## config.mk

```make
export PLATFORM = ihp-sg13g2
export DESIGN_NAME = mem_port_arbiter
export DESIGN_NICKNAME = d
export VERILOG_FILES = /design/src/rtl/mem_port_arbiter_pkg.sv /design/src/rtl/bus_timeout_ctr.sv /design/src/rtl/mem_port_arbiter.sv
export SDC_FILE = /design/constraint.sdc
export NUM_CORES = 1
export LEC_CHECK = 0
export ABC_AREA = 1
export BUFFER_PORTS_ARGS = -buffer_cell sg13g2_buf_2
export CAP_MARGIN = 0
export CORE_MARGIN = 24
export CORE_UTILIZATION = 52
export CTS_CLUSTER_DIAMETER = 50
export CTS_CLUSTER_SIZE = 8
export DETAILED_ROUTE_END_ITERATION = 8
export PLACE_DENSITY_LB_ADDON = 0.25
export REMOVE_ABC_BUFFERS = 1
export SLEW_MARGIN = 15
export SYNTH_ARGS = -nofsm -noshare
export SYNTH_HDL_FRONTEND = slang
export SYNTH_SLANG_ARGS = --single-unit
export TNS_END_PERCENT = 10
```

## constraint.sdc

```tcl
create_clock -name clk -period 1.5 [get_ports clk]
set_clock_uncertainty 0.1 [all_clocks]
set_input_delay 0.15 -clock clk [delete_from_list [all_inputs] [get_ports clk]]
set_output_delay 0.15 -clock clk [all_outputs]
set_load 0.05 [all_outputs]
```

## src/rtl/mem_port_arbiter_pkg.sv

```systemverilog
// mem_port_arbiter_pkg: state encodings and grant identifiers shared by the memory port arbiter.
package mem_port_arbiter_pkg;
    localparam logic [2:0] S_IDLE    = 3'd0;
    localparam logic [2:0] S_I_RD    = 3'd1;
    localparam logic [2:0] S_D_RD    = 3'd2;
    localparam logic [2:0] S_D_MERGE = 3'd3;
    localparam logic [2:0] S_D_WR    = 3'd4;
    localparam logic [2:0] S_ACK     = 3'd5;
    localparam logic GRANT_I = 1'b0;
    localparam logic GRANT_D = 1'b1;
endpackage

```

## src/rtl/bus_timeout_ctr.sv

```systemverilog
// bus_timeout_ctr: counts stalled bus cycles and flags expiry after TIMEOUT_CYCLES of them.
module bus_timeout_ctr #(
    parameter int TIMEOUT_CYCLES = 255,
    parameter int TO_W = 8
) (
    input  logic clk,
    input  logic rst_n,
    input  logic clear,
    input  logic enable,
    output logic expired
);
    logic [TO_W-1:0] cnt;
    always_ff @(posedge clk)
        if (!rst_n || clear) cnt <= '0;
        else if (enable && cnt != '1) cnt <= cnt + TO_W'(1);
    // expired during the last allowed stall cycle so the abort lands on that edge
    assign expired = cnt >= TO_W'(TIMEOUT_CYCLES - 1);
endmodule

```

## src/rtl/mem_port_arbiter.sv

```systemverilog
// mem_port_arbiter: shares one memory bus between fetch and load/store ports,
// sequencing sub-word stores as read-merge-write and aborting stalled transfers.
module mem_port_arbiter import mem_port_arbiter_pkg::*; #(
    parameter int TIMEOUT_CYCLES = 255,
    parameter int TO_W = 8
) (
    input  logic        clk,
    input  logic        rst_n,
    input  logic        i_req,
    input  logic [31:0] i_addr,
    output logic [31:0] i_rdata,
    output logic        i_ack,
    input  logic        d_req,
    input  logic        d_we,
    input  logic        d_rmw,
    input  logic [31:0] d_addr,
    input  logic [31:0] d_wdata,
    output logic [31:0] d_rdata,
    output logic        d_ack,
    output logic        wait_sig,
    output logic        m_valid,
    output logic        m_we,
    output logic [31:0] m_addr,
    output logic [31:0] m_wdata,
    input  logic        m_ready,
    input  logic [31:0] m_rdata,
    output logic        bus_fault,
    output logic [31:0] fault_addr
);
    logic [2:0] state;
    logic grant, last_grant, op_we;
    logic pick_d, start, done, abort, expired, to_merge;
    assign pick_d   = d_req & (~i_req | last_grant != GRANT_D);
    assign start    = (state == S_IDLE && (i_req | d_req)) || state == S_D_MERGE;
    assign done     = m_valid & m_ready;
    assign abort    = m_valid & ~m_ready & expired;
    assign to_merge = state == S_D_RD && op_we;
    assign i_ack    = state == S_ACK && grant == GRANT_I;
    assign d_ack    = state == S_ACK && grant == GRANT_D;
    assign wait_sig = d_req & ~d_ack;

    bus_timeout_ctr #(.TIMEOUT_CYCLES(TIMEOUT_CYCLES), .TO_W(TO_W)) u_to (
        .clk(clk), .rst_n(rst_n), .clear(start), .enable(m_valid & ~m_ready), .expired(expired)
    );

    always_ff @(posedge clk) begin
        if (!rst_n) begin
            state <= S_IDLE;
            grant <= GRANT_I;
            last_grant <= GRANT_I;
            op_we <= 1'b0;
            m_valid <= 1'b0;
            m_we <= 1'b0;
            m_addr <= '0;
            m_wdata <= '0;
            i_rdata <= '0;
            d_rdata <= '0;
            bus_fault <= 1'b0;
            fault_addr <= '0;
        end else begin
            bus_fault <= 1'b0;
            case (state)
                S_IDLE: if (i_req | d_req) begin
                    grant <= pick_d ? GRANT_D : GRANT_I;
                    op_we <= pick_d & d_we;
                    m_valid <= 1'b1;
                    m_we <= pick_d & d_we & ~d_rmw;
                    m_addr <= pick_d ? d_addr : i_addr;
                    m_wdata <= d_wdata;
                    state <= !pick_d ? S_I_RD : (d_we & ~d_rmw) ? S_D_WR : S_D_RD;
                end
                S_I_RD, S_D_RD, S_D_WR: if (done) begin
                    m_valid <= 1'b0;
                    m_we <= 1'b0;
                    if (state == S_I_RD) i_rdata <= m_rdata;
                    if (state == S_D_RD) d_rdata <= m_rdata;
                    if (!to_merge) last_grant <= grant;
                    state <= to_merge ? S_D_MERGE : S_ACK;
                end else if (abort) begin
                    m_valid <= 1'b0;
                    m_we <= 1'b0;
                    bus_fault <= 1'b1;
                    fault_addr <= m_addr;
                    if (grant == GRANT_I) i_rdata <= '0;
                    else d_rdata <= '0;
                    last_grant <= grant;
                    state <= S_ACK;
                end
                S_D_MERGE: begin
                    m_valid <= 1'b1;
                    m_we <= 1'b1;
                    m_wdata <= d_wdata;
                    state <= S_D_WR;
                end
                default: state <= S_IDLE;
            endcase
        end
    end
endmodule

```

==> results.md, run 1 <==
- Clk sink count: 177
- Flop pwr share: 45.6%
- Largest net degree at the start of global routing: 17
- Unrepaired setup endpoints after global routing: no
- DR WL/cell: 29.80 um
- Status: finished, violations left
- WHS: 33.75 ps
- Antenna viol nets, final: 0
- PortBufs: 300
- Clk slew on worst S/H paths: 30 ps
- Fin area: 23080 um2
- Worst-skew pair later-pin latency: 370 ps
- Avg Cell Area, Syn: 17.01 um2
- Worst Path Max Fanout: 8
- Row count: 44
- Metal2 wire length: 24020 um
- 1st-pass router iterations: 5
- Total power: 17.49 mW
- Tap cell count: 0
- H-tree levels: 5
- First-pass GRT wire length: 70340 um
- Hold Violations, Final: 0
- Power Density: 757.8 nW/um2
- Initial Util: 53.41%
- Worst-margin pin slew: 275.7 ps
- Most frequent cells after synthesis: 203 x a21oi_1, 177 x dfrbpq_1, 152 x o21ai_1
- MaxCap Viol Count: 0
- Metal3 wire length: 20930 um
- Fillers: 966
- Synth warnings: 1
- Post-DR vias/cell: 5.671
- Cell area after synthesis: 15140 um2
- Arr. time, crit path: 1560 ps
- Routability congestion estimate: 0.6192
- Max Clock Freq: 707.5 MHz
- P&R area growth vs syn: 52.48%
- Initial antenna violation count: 0
- Switching share of power: 29.85%
- Number of diodes: 0
- Clk buf depth: 3
- Rel. slew slack: 89.00%
- CP Class: reg -> reg
- Placed Instance Area: 19300 um2
- CTS root buf: buf_8
- Time the worst path needs with I/O delays and setup: 1413 ps
- LEAKAGE: 561.3 nW
- Initial DRC count: 672
- Final Net Count: 1728
- Max-slew violations: 0
- Drt total wl: 47850 um
- Share of the synthesized area in the top cell type: 57.29%
- Vias in the first global route: 9248
- CTS buffer count: 49
- Post-synthesis register bit count: 177
- Gr usage total: 13.02%
- P_sw: 5.220 mW
- DP HPWL: 31720 um
- Die W: 218.6 um
- Startpoint Class: flip-flop
- Top_reg_cell synth: dfrbpq_1
- Final setup vio count: 0
- Most frequent cell after synthesis: a21oi_1
- Cells after Synth: 890
- Post-route DRC: 0
- Die Span Y: 218.6 um
- Io pins: 301
- Peak VDD IR: 10800 uV
- Crit path cell chain: inv_1 > nand3_1 > nand2_2 > nor2_2 > inv_4 > nand2b_2 > buf_4 > buf_1 > o21ai_1 > a21oi_1
- CP endpoint kind: flip-flop
- Layout cell share with drive strength beyond 1: 27.83%
- Failing checks: fanout limit
- Core area: 28340 um2
- Sequential-to-total area share from yosys stat: 57.29%
- Internal power: 12.27 mW
- Grt ovf: 0
- DIE AREA: 47790 um2
- Comb power frac: 27.1%
- Synth unique cells: 29
- Max incr delay on CP: 220 ps
- Period utilisation layout: 94.23%
- Power share of the clock group: 27.3%
- CP Data Required Time: 1640 ps
- Detail Route Metal4 WL: 2867 um
- Max-fanout violation count: 1
- Min-delay worst type: in -> reg
- Synth top area cells: dfrbpq_1 57%, a21oi_1 12%, o21ai_1 9.1%
- Cell accounting for the most synthesized area: dfrbpq_1
- Vias: 9107
- CTS tree: done
- Slowest stage cell, crit path: dfrbpq_2
==> power groups by stage <==
stage          clock (mW)  sequential, mW  combinational, mW
2_1_floorplan           0            9.11               1.41
3_3_place_gp            0            7.94               4.22
3_5_place_dp            0            7.97               4.30
4_1_cts              4.77            7.92               4.55
5_1_grt              5.01            8.01               5.06
6_report             4.78            7.97               4.74
==> through the flow <==
step	setup WS (ps)	TNS, ps	cells	util [%]
3_3_place_gp	55.61	0	1411	68.11
6_report	86.55	0	1606	81.43
3_5_place_dp	16.69	0	1411	68.11
4_1_cts	3.809	0	1606	81.27
5_1_grt	1.966	0	1606	81.43
2_1_floorplan	-812.7	-57040	996	-
==> layout make-up <==
class | count | area, um2 | area share, %
clock buffers | 49 | 1504 | 6.517
clock inverters | 15 | 81.65 | 0.3538
inverters | 85 | 495.3 | 2.146
multi-input cells | 557 | 5019 | 21.75
flip-flops and latches | 177 | 8676 | 37.59
tie cells | 177 | 1285 | 5.566
repair buffers | 546 | 6018 | 26.08
==> layout by cell type, fill, tap and decap left out, types with 8 or more instances in the layout <==
cell type | synthesis | layout
o21ai_1 | 152 | 152
dfrbpq_1 | 177 | 174
nor3_2 | 15 | 17
nor2_1 | 77 | 77
buf_4 | 12 | 8
buf_1 | 31 | 65
dlygate4sd3_1 | 0 | 130
buf_8 | 10 | 44
nor2_2 | 10 | 10
inv_1 | 81 | 96
tiehi | 1 | 177
a21oi_1 | 203 | 203
nand2_1 | 55 | 53
buf_2 | 12 | 331
buf_16 | 5 | 17
nor3_1 | 10 | 8
==> logic make-up after synthesis <==
kind of cell           synth area share (%)
AO/OA/AOI/OAI                         21.47
XOR/XNOR                            0.09590
buffers and inverters                 9.686
flip-flops                            57.29
other                               0.04795
AND/OR/NAND/NOR                       11.41
==> state kept, by name, summed over array words and instances, names as in the netlist, 3 cells and up <==
| register | count |
|---|---|
| d_rdata | 32 |
| i_rdata | 32 |
| m_wdata | 32 |
| m_addr | 32 |
| state | 3 |
| u_to.cnt | 8 |
| fault_addr | 32 |
==> final timing paths <==
path	endpoint	slack (ps)	depth (start not counted)	from
min reg2reg	fault_addr[22]	180	2	fault_addr[22]
max	fault_addr[9]	90	10	state[1]
min	state[1]	30	5	d_rmw
max reg2reg	fault_addr[9]	90	10	state[1]
==> repair_timing <==
item / CTS / global route
hold buffers: 130 / 0
pin swaps: 0 / 0
resized for setup: 0 / 15
endpoints found under the hold margin: 129 / 0
setup endpoints to repair: 1 / 70
setup buffers: 1 / 0
==> metal layers <==
metal / vias to the layer above / share of wire [%] / global-route usage [%]
Metal5: - / 0.092 / 0
Metal4: 4 / 6.0 / 0.9267
Metal3: 412 / 44 / 20.12
Metal2: 4313 / 50 / 32.45
Metal1: 4378 / - / -
==> critical path: cells and delay by family (launching register included) <==
kind	cells	cell delay [ps]
buffers and inverters	4	420
and+or+nand+nor	4	320
DFF	1	220
AOI/OAI and AO/OA	2	200
(Power assumes the default switching activity.)
==> run 2: changes to the inputs <==
Settings changed: BUFFER_PORTS_ARGS -buffer_cell sg13g2_buf_2 to -buffer_cell sg13g2_buf_1.
==> run 2 against run 1 <==
Effect of this change:
- the run still ends with fanout limit unresolved
- die area unchanged
- first-iteration DRC count up 7.1%
- highest routed layer unchanged
- critical path type unchanged
- sequential cell count is the same
- via count is 1.9% higher
- cell count is 0.81% higher
- sequential share of layout area rose by 1.1 points
- largest power group unchanged
- sequential power barely moved
- register-to-register slack got worse by 20 ps
- utilization decreased by 2.2 points
- hold slack about the same
- clock-buffer cell count did not move
- final area shrank 2.7%
==> results.md, run 2 (synthesis results as in run 1) <==
- Period utilisation layout: 95.79% (+1.6 points)
- Max Clock Freq: 695.9 MHz (-1.6%)
- Number of diodes: 0 (unchanged)
- Time the worst path needs with I/O delays and setup: 1437 ps (+23.46 ps)
- CP Data Required Time: 1640 ps (about the same)
- Arr. time, crit path: 1580 ps (+20 ps)
- Placed Instances: 1422 (+0.78%)
- Antenna viol nets, final: 0 (unchanged)
- Fin Setup TNS: 0 ps (unchanged)
- Die Span Y: 218.6 um (unchanged)
- Drt total wl: 47950 um (+0.20%)
- Fin area: 22450 um2 (-2.7%)
- Status: finished, violations left
- Slowest stage cell, crit path: dfrbpq_2
- Vias: 9276 (+1.9%)
- Power share of the clock group: 28.0% (+0.7 points)
- Core area: 28340 um2 (unchanged)
- 1st-pass router iterations: 6 (+1)
- Non-Filler Instances: 1619 (+0.81%)
- Final Net Count: 1741 (+0.75%)
- P_sw: 5.235 mW (+0.29%)
- Row count: 44 (unchanged)
- Max-fanout violation count: 1 (unchanged)
- Tap cell count: 0 (unchanged)
- Unrepaired setup endpoints after global routing: yes
- Comb power frac: 25.7% (-1.4 points)
- Min-delay worst type: in -> reg
- Clk sink count: 177 (unchanged)
- Metal2 Use GR: 32.39% (-0.064 points)
- LEAKAGE: 573.1 nW (+2.1%)
- Worst-margin pin slew: 278.2 ps (+2.532 ps)
- Gr usage total: 13.03% (about the same)
- Worst-skew pair later-pin latency: 380 ps (about the same)
- WHS: 33.31 ps (-0.4389 ps)
- First-pass GRT wire length: 70120 um (-0.32%)
- Final setup vio count: 0 (unchanged)
- Commonest non-fill, non-tap cell in the layout: buf_1
- DR WL/cell: 29.62 um (-0.61%)
- PortBufs: 300 (unchanged)
- Rel. slew slack: 88.90% (-0.10 points)
- Post-route DRC: 0 (unchanged)
- Clk slew on worst S/H paths: 30 ps (about the same)
- Placed Instance Area: 18670 um2 (-3.3%)
- Commonest non-fill, non-tap cells in the layout: 393 x buf_1, 203 x a21oi_1, 177 x tiehi, 172 x dfrbpq_1, 152 x o21ai_1
- Die W: 218.6 um (unchanged)
- Switching share of power: 30.41% (+0.56 points)
- Initial DRC count: 720 (+7.1%)
- Final core utilization: 79.21% (-2.2 points)
- CTS buffer count: 49 (unchanged)
- Internal power: 11.98 mW (-2.3%)
- Hold Violations, Final: 0 (unchanged)
- Initial antenna violation count: 0 (unchanged)
- P&R area growth vs syn: 48.31%
- Io pins: 301 (unchanged)
- Fillers: 1020 (+5.6%)
- Hold path depth: 5 (unchanged)
- MaxCap Viol Count: 0 (unchanged)
- GR Layer Usage Metal4: 1.202% (+0.28 points)
- Peak VDD IR: 14810 uV (+37%)
- CP Class: reg -> reg
- DP HPWL: 31660 um (-0.17%)
- Worst Path Max Fanout: 8 (unchanged)
- H-tree levels: 5 (unchanged)
- CTS tree: done
- Power Density: 767.0 nW/um2 (+1.2%)
- GRT Metal3 Usage: 19.98% (-0.14 points)
- Reg2Reg Depth: 10 (unchanged)
- Routability congestion estimate: 0.6159 (-0.53%)
- Total power: 17.22 mW (-1.5%)
- Layout cell share with drive strength beyond 1: 8.277% (-20 points)
- DIE AREA: 47790 um2 (unchanged)
- Flop pwr share: 46.3% (+0.7 points)
- CTS root buf: buf_8
- Post-DR vias/cell: 5.729 (+1.0%)
- Layer carrying the most global-route usage: Metal2
- Initial Util: 53.41% (unchanged)
- Clk buf depth: 3 (unchanged)
- Vias in the first global route: 9100 (-1.6%)
- Storage cell area: 8680 um2 (about the same)
- Largest net degree at the start of global routing: 17 (unchanged)
- Multi-input logic area: 5011 um2 (-0.14%)
- Setup ws final: 63.09 ps (-23.46 ps)
- Startpoint Class: flip-flop
- CP endpoint kind: flip-flop
- Setup WS pre-CTS: -114.9 ps (-131.6 ps)
- Max incr delay on CP: 230 ps (about the same)
- Crit path cell chain: inv_8 > nand3_1 > nand2_2 > nor2_2 > inv_4 > nand2b_2 > buf_8 > buf_2 > o21ai_1 > a21oi_1
- Max-slew violations: 0 (unchanged)
- Failing checks: fanout limit
- Grt ovf: 0 (unchanged)
## run 2: per-layer routing
layer | wire, um | share of wire, %
Metal3 | 20840 | 43
Metal2 | 23390 | 49
Metal4 | 3655 | 7.6
Metal5 | 61 | 0.13
## run 2: area by class of cell
type / instances / area share [%]
Inverter: 85 / 2.207
Timing Repair Buffer: 559 / 24.01
Tie cell: 177 / 5.723
Clock inverter: 15 / 0.3637
Sequential cell: 177 / 38.67
Clock buffer: 49 / 6.701
Multi-Input combinational cell: 557 / 22.32
## run 2: worst max-delay path, delay by kind of cell, from the launching register on
family	cells	cell delay, ps
compound gates	2	210
buf+inv	4	340
flops	1	230
simple gates	4	430
## run 2: what timing repair did
item,in CTS,in global routing
hold buffers,130,0
setup buffers,3,0
resized for setup,3,14
hold endpoints to repair,129,0
setup endpoints to repair,12,75
pin swaps,0,1
## run 2: power groups by stage
stage,clock [mW],sequential [mW],combinational [mW]
finish,4.83,7.97,4.43
global route,5.04,8.02,4.74
CTS,4.79,7.92,4.24
detailed placement,0,7.97,3.99
global placement,0,7.93,3.92
floorplan,0,9.11,1.41
## run 2: final timing paths
kind | start | end | slack [ps]
worst max-delay path | state[0] | fault_addr[16] | 60
worst min register to register | m_wdata[31] | m_wdata[31] | 180
worst max register to register | state[0] | fault_addr[16] | 60
worst min-delay path | d_rmw | state[1] | 30
==> run 3: changes to the inputs <==
Settings changed: CELL_PAD_IN_SITES_DETAIL_PLACEMENT from default to 0, CELL_PAD_IN_SITES_GLOBAL_PLACEMENT from default to 1, CORE_MARGIN 24 to default, CORE_UTILIZATION 52 to 40.
==> run 3 against run 2 <==
Effect of this change:
- the flow still finishes with violations (fanout limit)
- via count fell by 12%
- non-clock buffer count is 2 lower
- clock-buffer cell count unchanged
- combinational power shrank 5.6%
- utilization decreased by 19 points
- power fell by 2.1%
- routed wire length decreased by 17%
- final area is essentially flat
- sequential power is 0.6% lower
- cell count down 0.12%
- critical path type unchanged
- largest cell class unchanged
- largest power group unchanged
==> results.md, run 3 (synthesis results as in run 1) <==
- Status: finished, violations left
- Failing checks: fanout limit
- Gr usage total: 9.837% (-3.2 points)
- Largest net degree at the start of global routing: 17 (unchanged)
- Die Span Y: 229.5 um (+5.0%)
- Core area: 37380 um2 (+32%)
- P&R area growth vs syn: 48.43% (about the same)
- CP Data Required Time: 1640 ps (about the same)
- Worst Path Max Fanout: 8 (unchanged)
- Io pins: 301 (unchanged)
- Detail Route Metal4 WL: 567 um (-84%)
- Clk slew on worst S/H paths: 30 ps (about the same)
- Power Density: 750.7 nW/um2 (-2.1%)
- Commonest non-fill, non-tap cell in the layout: buf_1
- Routability congestion estimate: 0.5747 (-6.7%)
- Fin Setup TNS: 0 ps (unchanged)
- Top cell family by delay on the critical path: simple AND/OR/NAND/NOR gates
- Slowest stage cell, crit path: dfrbpq_1
- Clk buf depth: 3 (unchanged)
- Fillers: 2016 (+98%)
- Min-delay worst type: in -> reg
- LEAKAGE: 1078 nW (+88%)
- CTS root buf: buf_8
- 1st-pass router iterations: 5 (-1)
- Period utilisation layout: 93.78% (-2.0 points)
- Max incr delay on CP: 260 ps (+30 ps)
- Time the worst path needs with I/O delays and setup: 1407 ps (-30.24 ps)
- CP Class: reg -> reg
- Row count: 51 (+16%)
- Metal2 wire length: 20290 um (-13%)
- Post-route DRC: 0 (unchanged)
- Startpoint Class: flip-flop
- Antenna viol nets, final: 0 (unchanged)
- Vias: 8139 (-12%)
- Number of diodes: 0 (unchanged)
- Initial DRC count: 411 (-43%)
- Commonest non-fill, non-tap cells in the layout: 391 x buf_1, 203 x a21oi_1, 177 x tiehi, 174 x dfrbpq_1, 152 x o21ai_1
- Arr. time, crit path: 1550 ps (-30 ps)
- Max-fanout violation count: 1 (unchanged)
- Final setup vio count: 0 (unchanged)
- CTS tree: done
- Total power: 16.86 mW (-2.1%)
- PortBufs: 300 (unchanged)
- Unrepaired setup endpoints after global routing: no
- Initial Util: 40.49% (-13 points)
- Worst-skew pair later-pin latency: 370 ps (about the same)
- DP HPWL: 30270 um (-4.4%)
- Post-DR vias/cell: 5.033 (-12%)
- Peak VDD IR: 13100 uV (-12%)
- Die W: 229.5 um (+5.0%)
- Initial antenna violation count: 0 (unchanged)
- Metal3 wire length: 18710 um (-10%)
- Final Net Count: 1739 (-0.11%)
- Max Clock Freq: 710.9 MHz (+2.1%)
- Crit-path most repeated cell: nand2_2
- Max-slew violations: 0 (unchanged)
- Hold Violations, Final: 0 (unchanged)
- Tap cell count: 0 (unchanged)
- CP endpoint kind: flip-flop
- Grt ovf: 0 (unchanged)
- DIE AREA: 52680 um2 (+10%)
- First-pass GRT wire length: 59840 um (-15%)
- Vias in the first global route: 8592 (-5.6%)
- Bufs and invs on worst path: 2 (-2)
- DR WL/cell: 24.47 um (-17%)
- Worst-margin pin slew: 272.1 ps (-6.120 ps)
- H-tree levels: 5 (unchanged)
- CTS buffer count: 49 (unchanged)
- Layout cell share with drive strength beyond 1: 7.978% (-0.30 points)
- MaxCap Viol Count: 0 (unchanged)
- Drt total wl: 39560 um (-17%)
- Crit path cell chain: nand3_1 > nand2_2 > nor2_2 > a21oi_2 > nand2_2 > buf_8 > buf_1 > a21oi_1 > nor3_2
- Clk sink count: 177 (unchanged)
- Rel. slew slack: 89.15% (+0.24 points)
## run 3: final timing paths
kind,from,to,slack [ps],cells after the start
setup reg to reg,state[1],d_rdata[24],90,9
hold / removal,d_rmw,state[1],80,5
setup / recovery,state[1],d_rdata[24],90,9
hold reg to reg,m_wdata[12],m_wdata[12],180,2
## run 3: power by group
| group | switching, mW | total, mW | internal [mW] |
|---|---|---|---|
| clock | 1.57 | 4.76 | 3.19 |
| sequential | 0.372 | 7.92 | 7.55 |
| combinational | 2.96 | 4.18 | 1.22 |
## run 3: timing repair
item,in CTS,in global routing
pin swaps,0,2
hold buffers,130,0
setup buffers,1,7
setup endpoints to repair,33,72
resized for setup,4,6
hold endpoints to repair,129,0
## run 3: layout make-up
class	count	area, um2	share of cell area, %
Clock buffer	49	1504	6.695
Tie cell	177	1285	5.718
Sequential cell	177	8676	38.62
Clock inverter	15	81.65	0.3634
Inverter	85	495.3	2.205
Timing Repair Buffer	557	5421	24.13
Multi-Input combinational cell	557	5002	22.27
## run 3: routing by layer
| metal | vias to the layer above | global-route usage (%) | share of wire (%) |
|---|---|---|---|
| Metal5 | - | 0 | 0.0076 |
| Metal4 | 2 | 0.04149 | 1.4 |
| Metal3 | 106 | 16.59 | 47 |
| Metal2 | 3641 | 23.34 | 51 |
| Metal1 | 4390 | - | - |
## run 3: worst reg2reg max path, stage by stage, from the launching register on
cell      delay [ps]
dfrbpq_1         260
nand3_1          180
nand2_2           70
nor2_2            70
a21oi_2          110
nand2_2           80
buf_8            100
buf_1            150
a21oi_1          120
nor3_2            50
## run 3: per-stage QoR
stage / instances / hold WS (ps) / instance area, um2 / utilization [%] / setup WS (ps)
after floorplan: 996 / 135.6 / 15440 / - / -812.7
after global placement: 1415 / 173.4 / 18620 / 49.80 / -6.212
after detailed placement: 1415 / 177.2 / 18620 / 49.80 / -21.37
after CTS: 1610 / 62.25 / 22360 / 59.80 / 4.136
after global routing: 1617 / 68.43 / 22470 / 60.10 / 4.563
final: 1617 / 78.71 / 22470 / 60.10 / 93.33
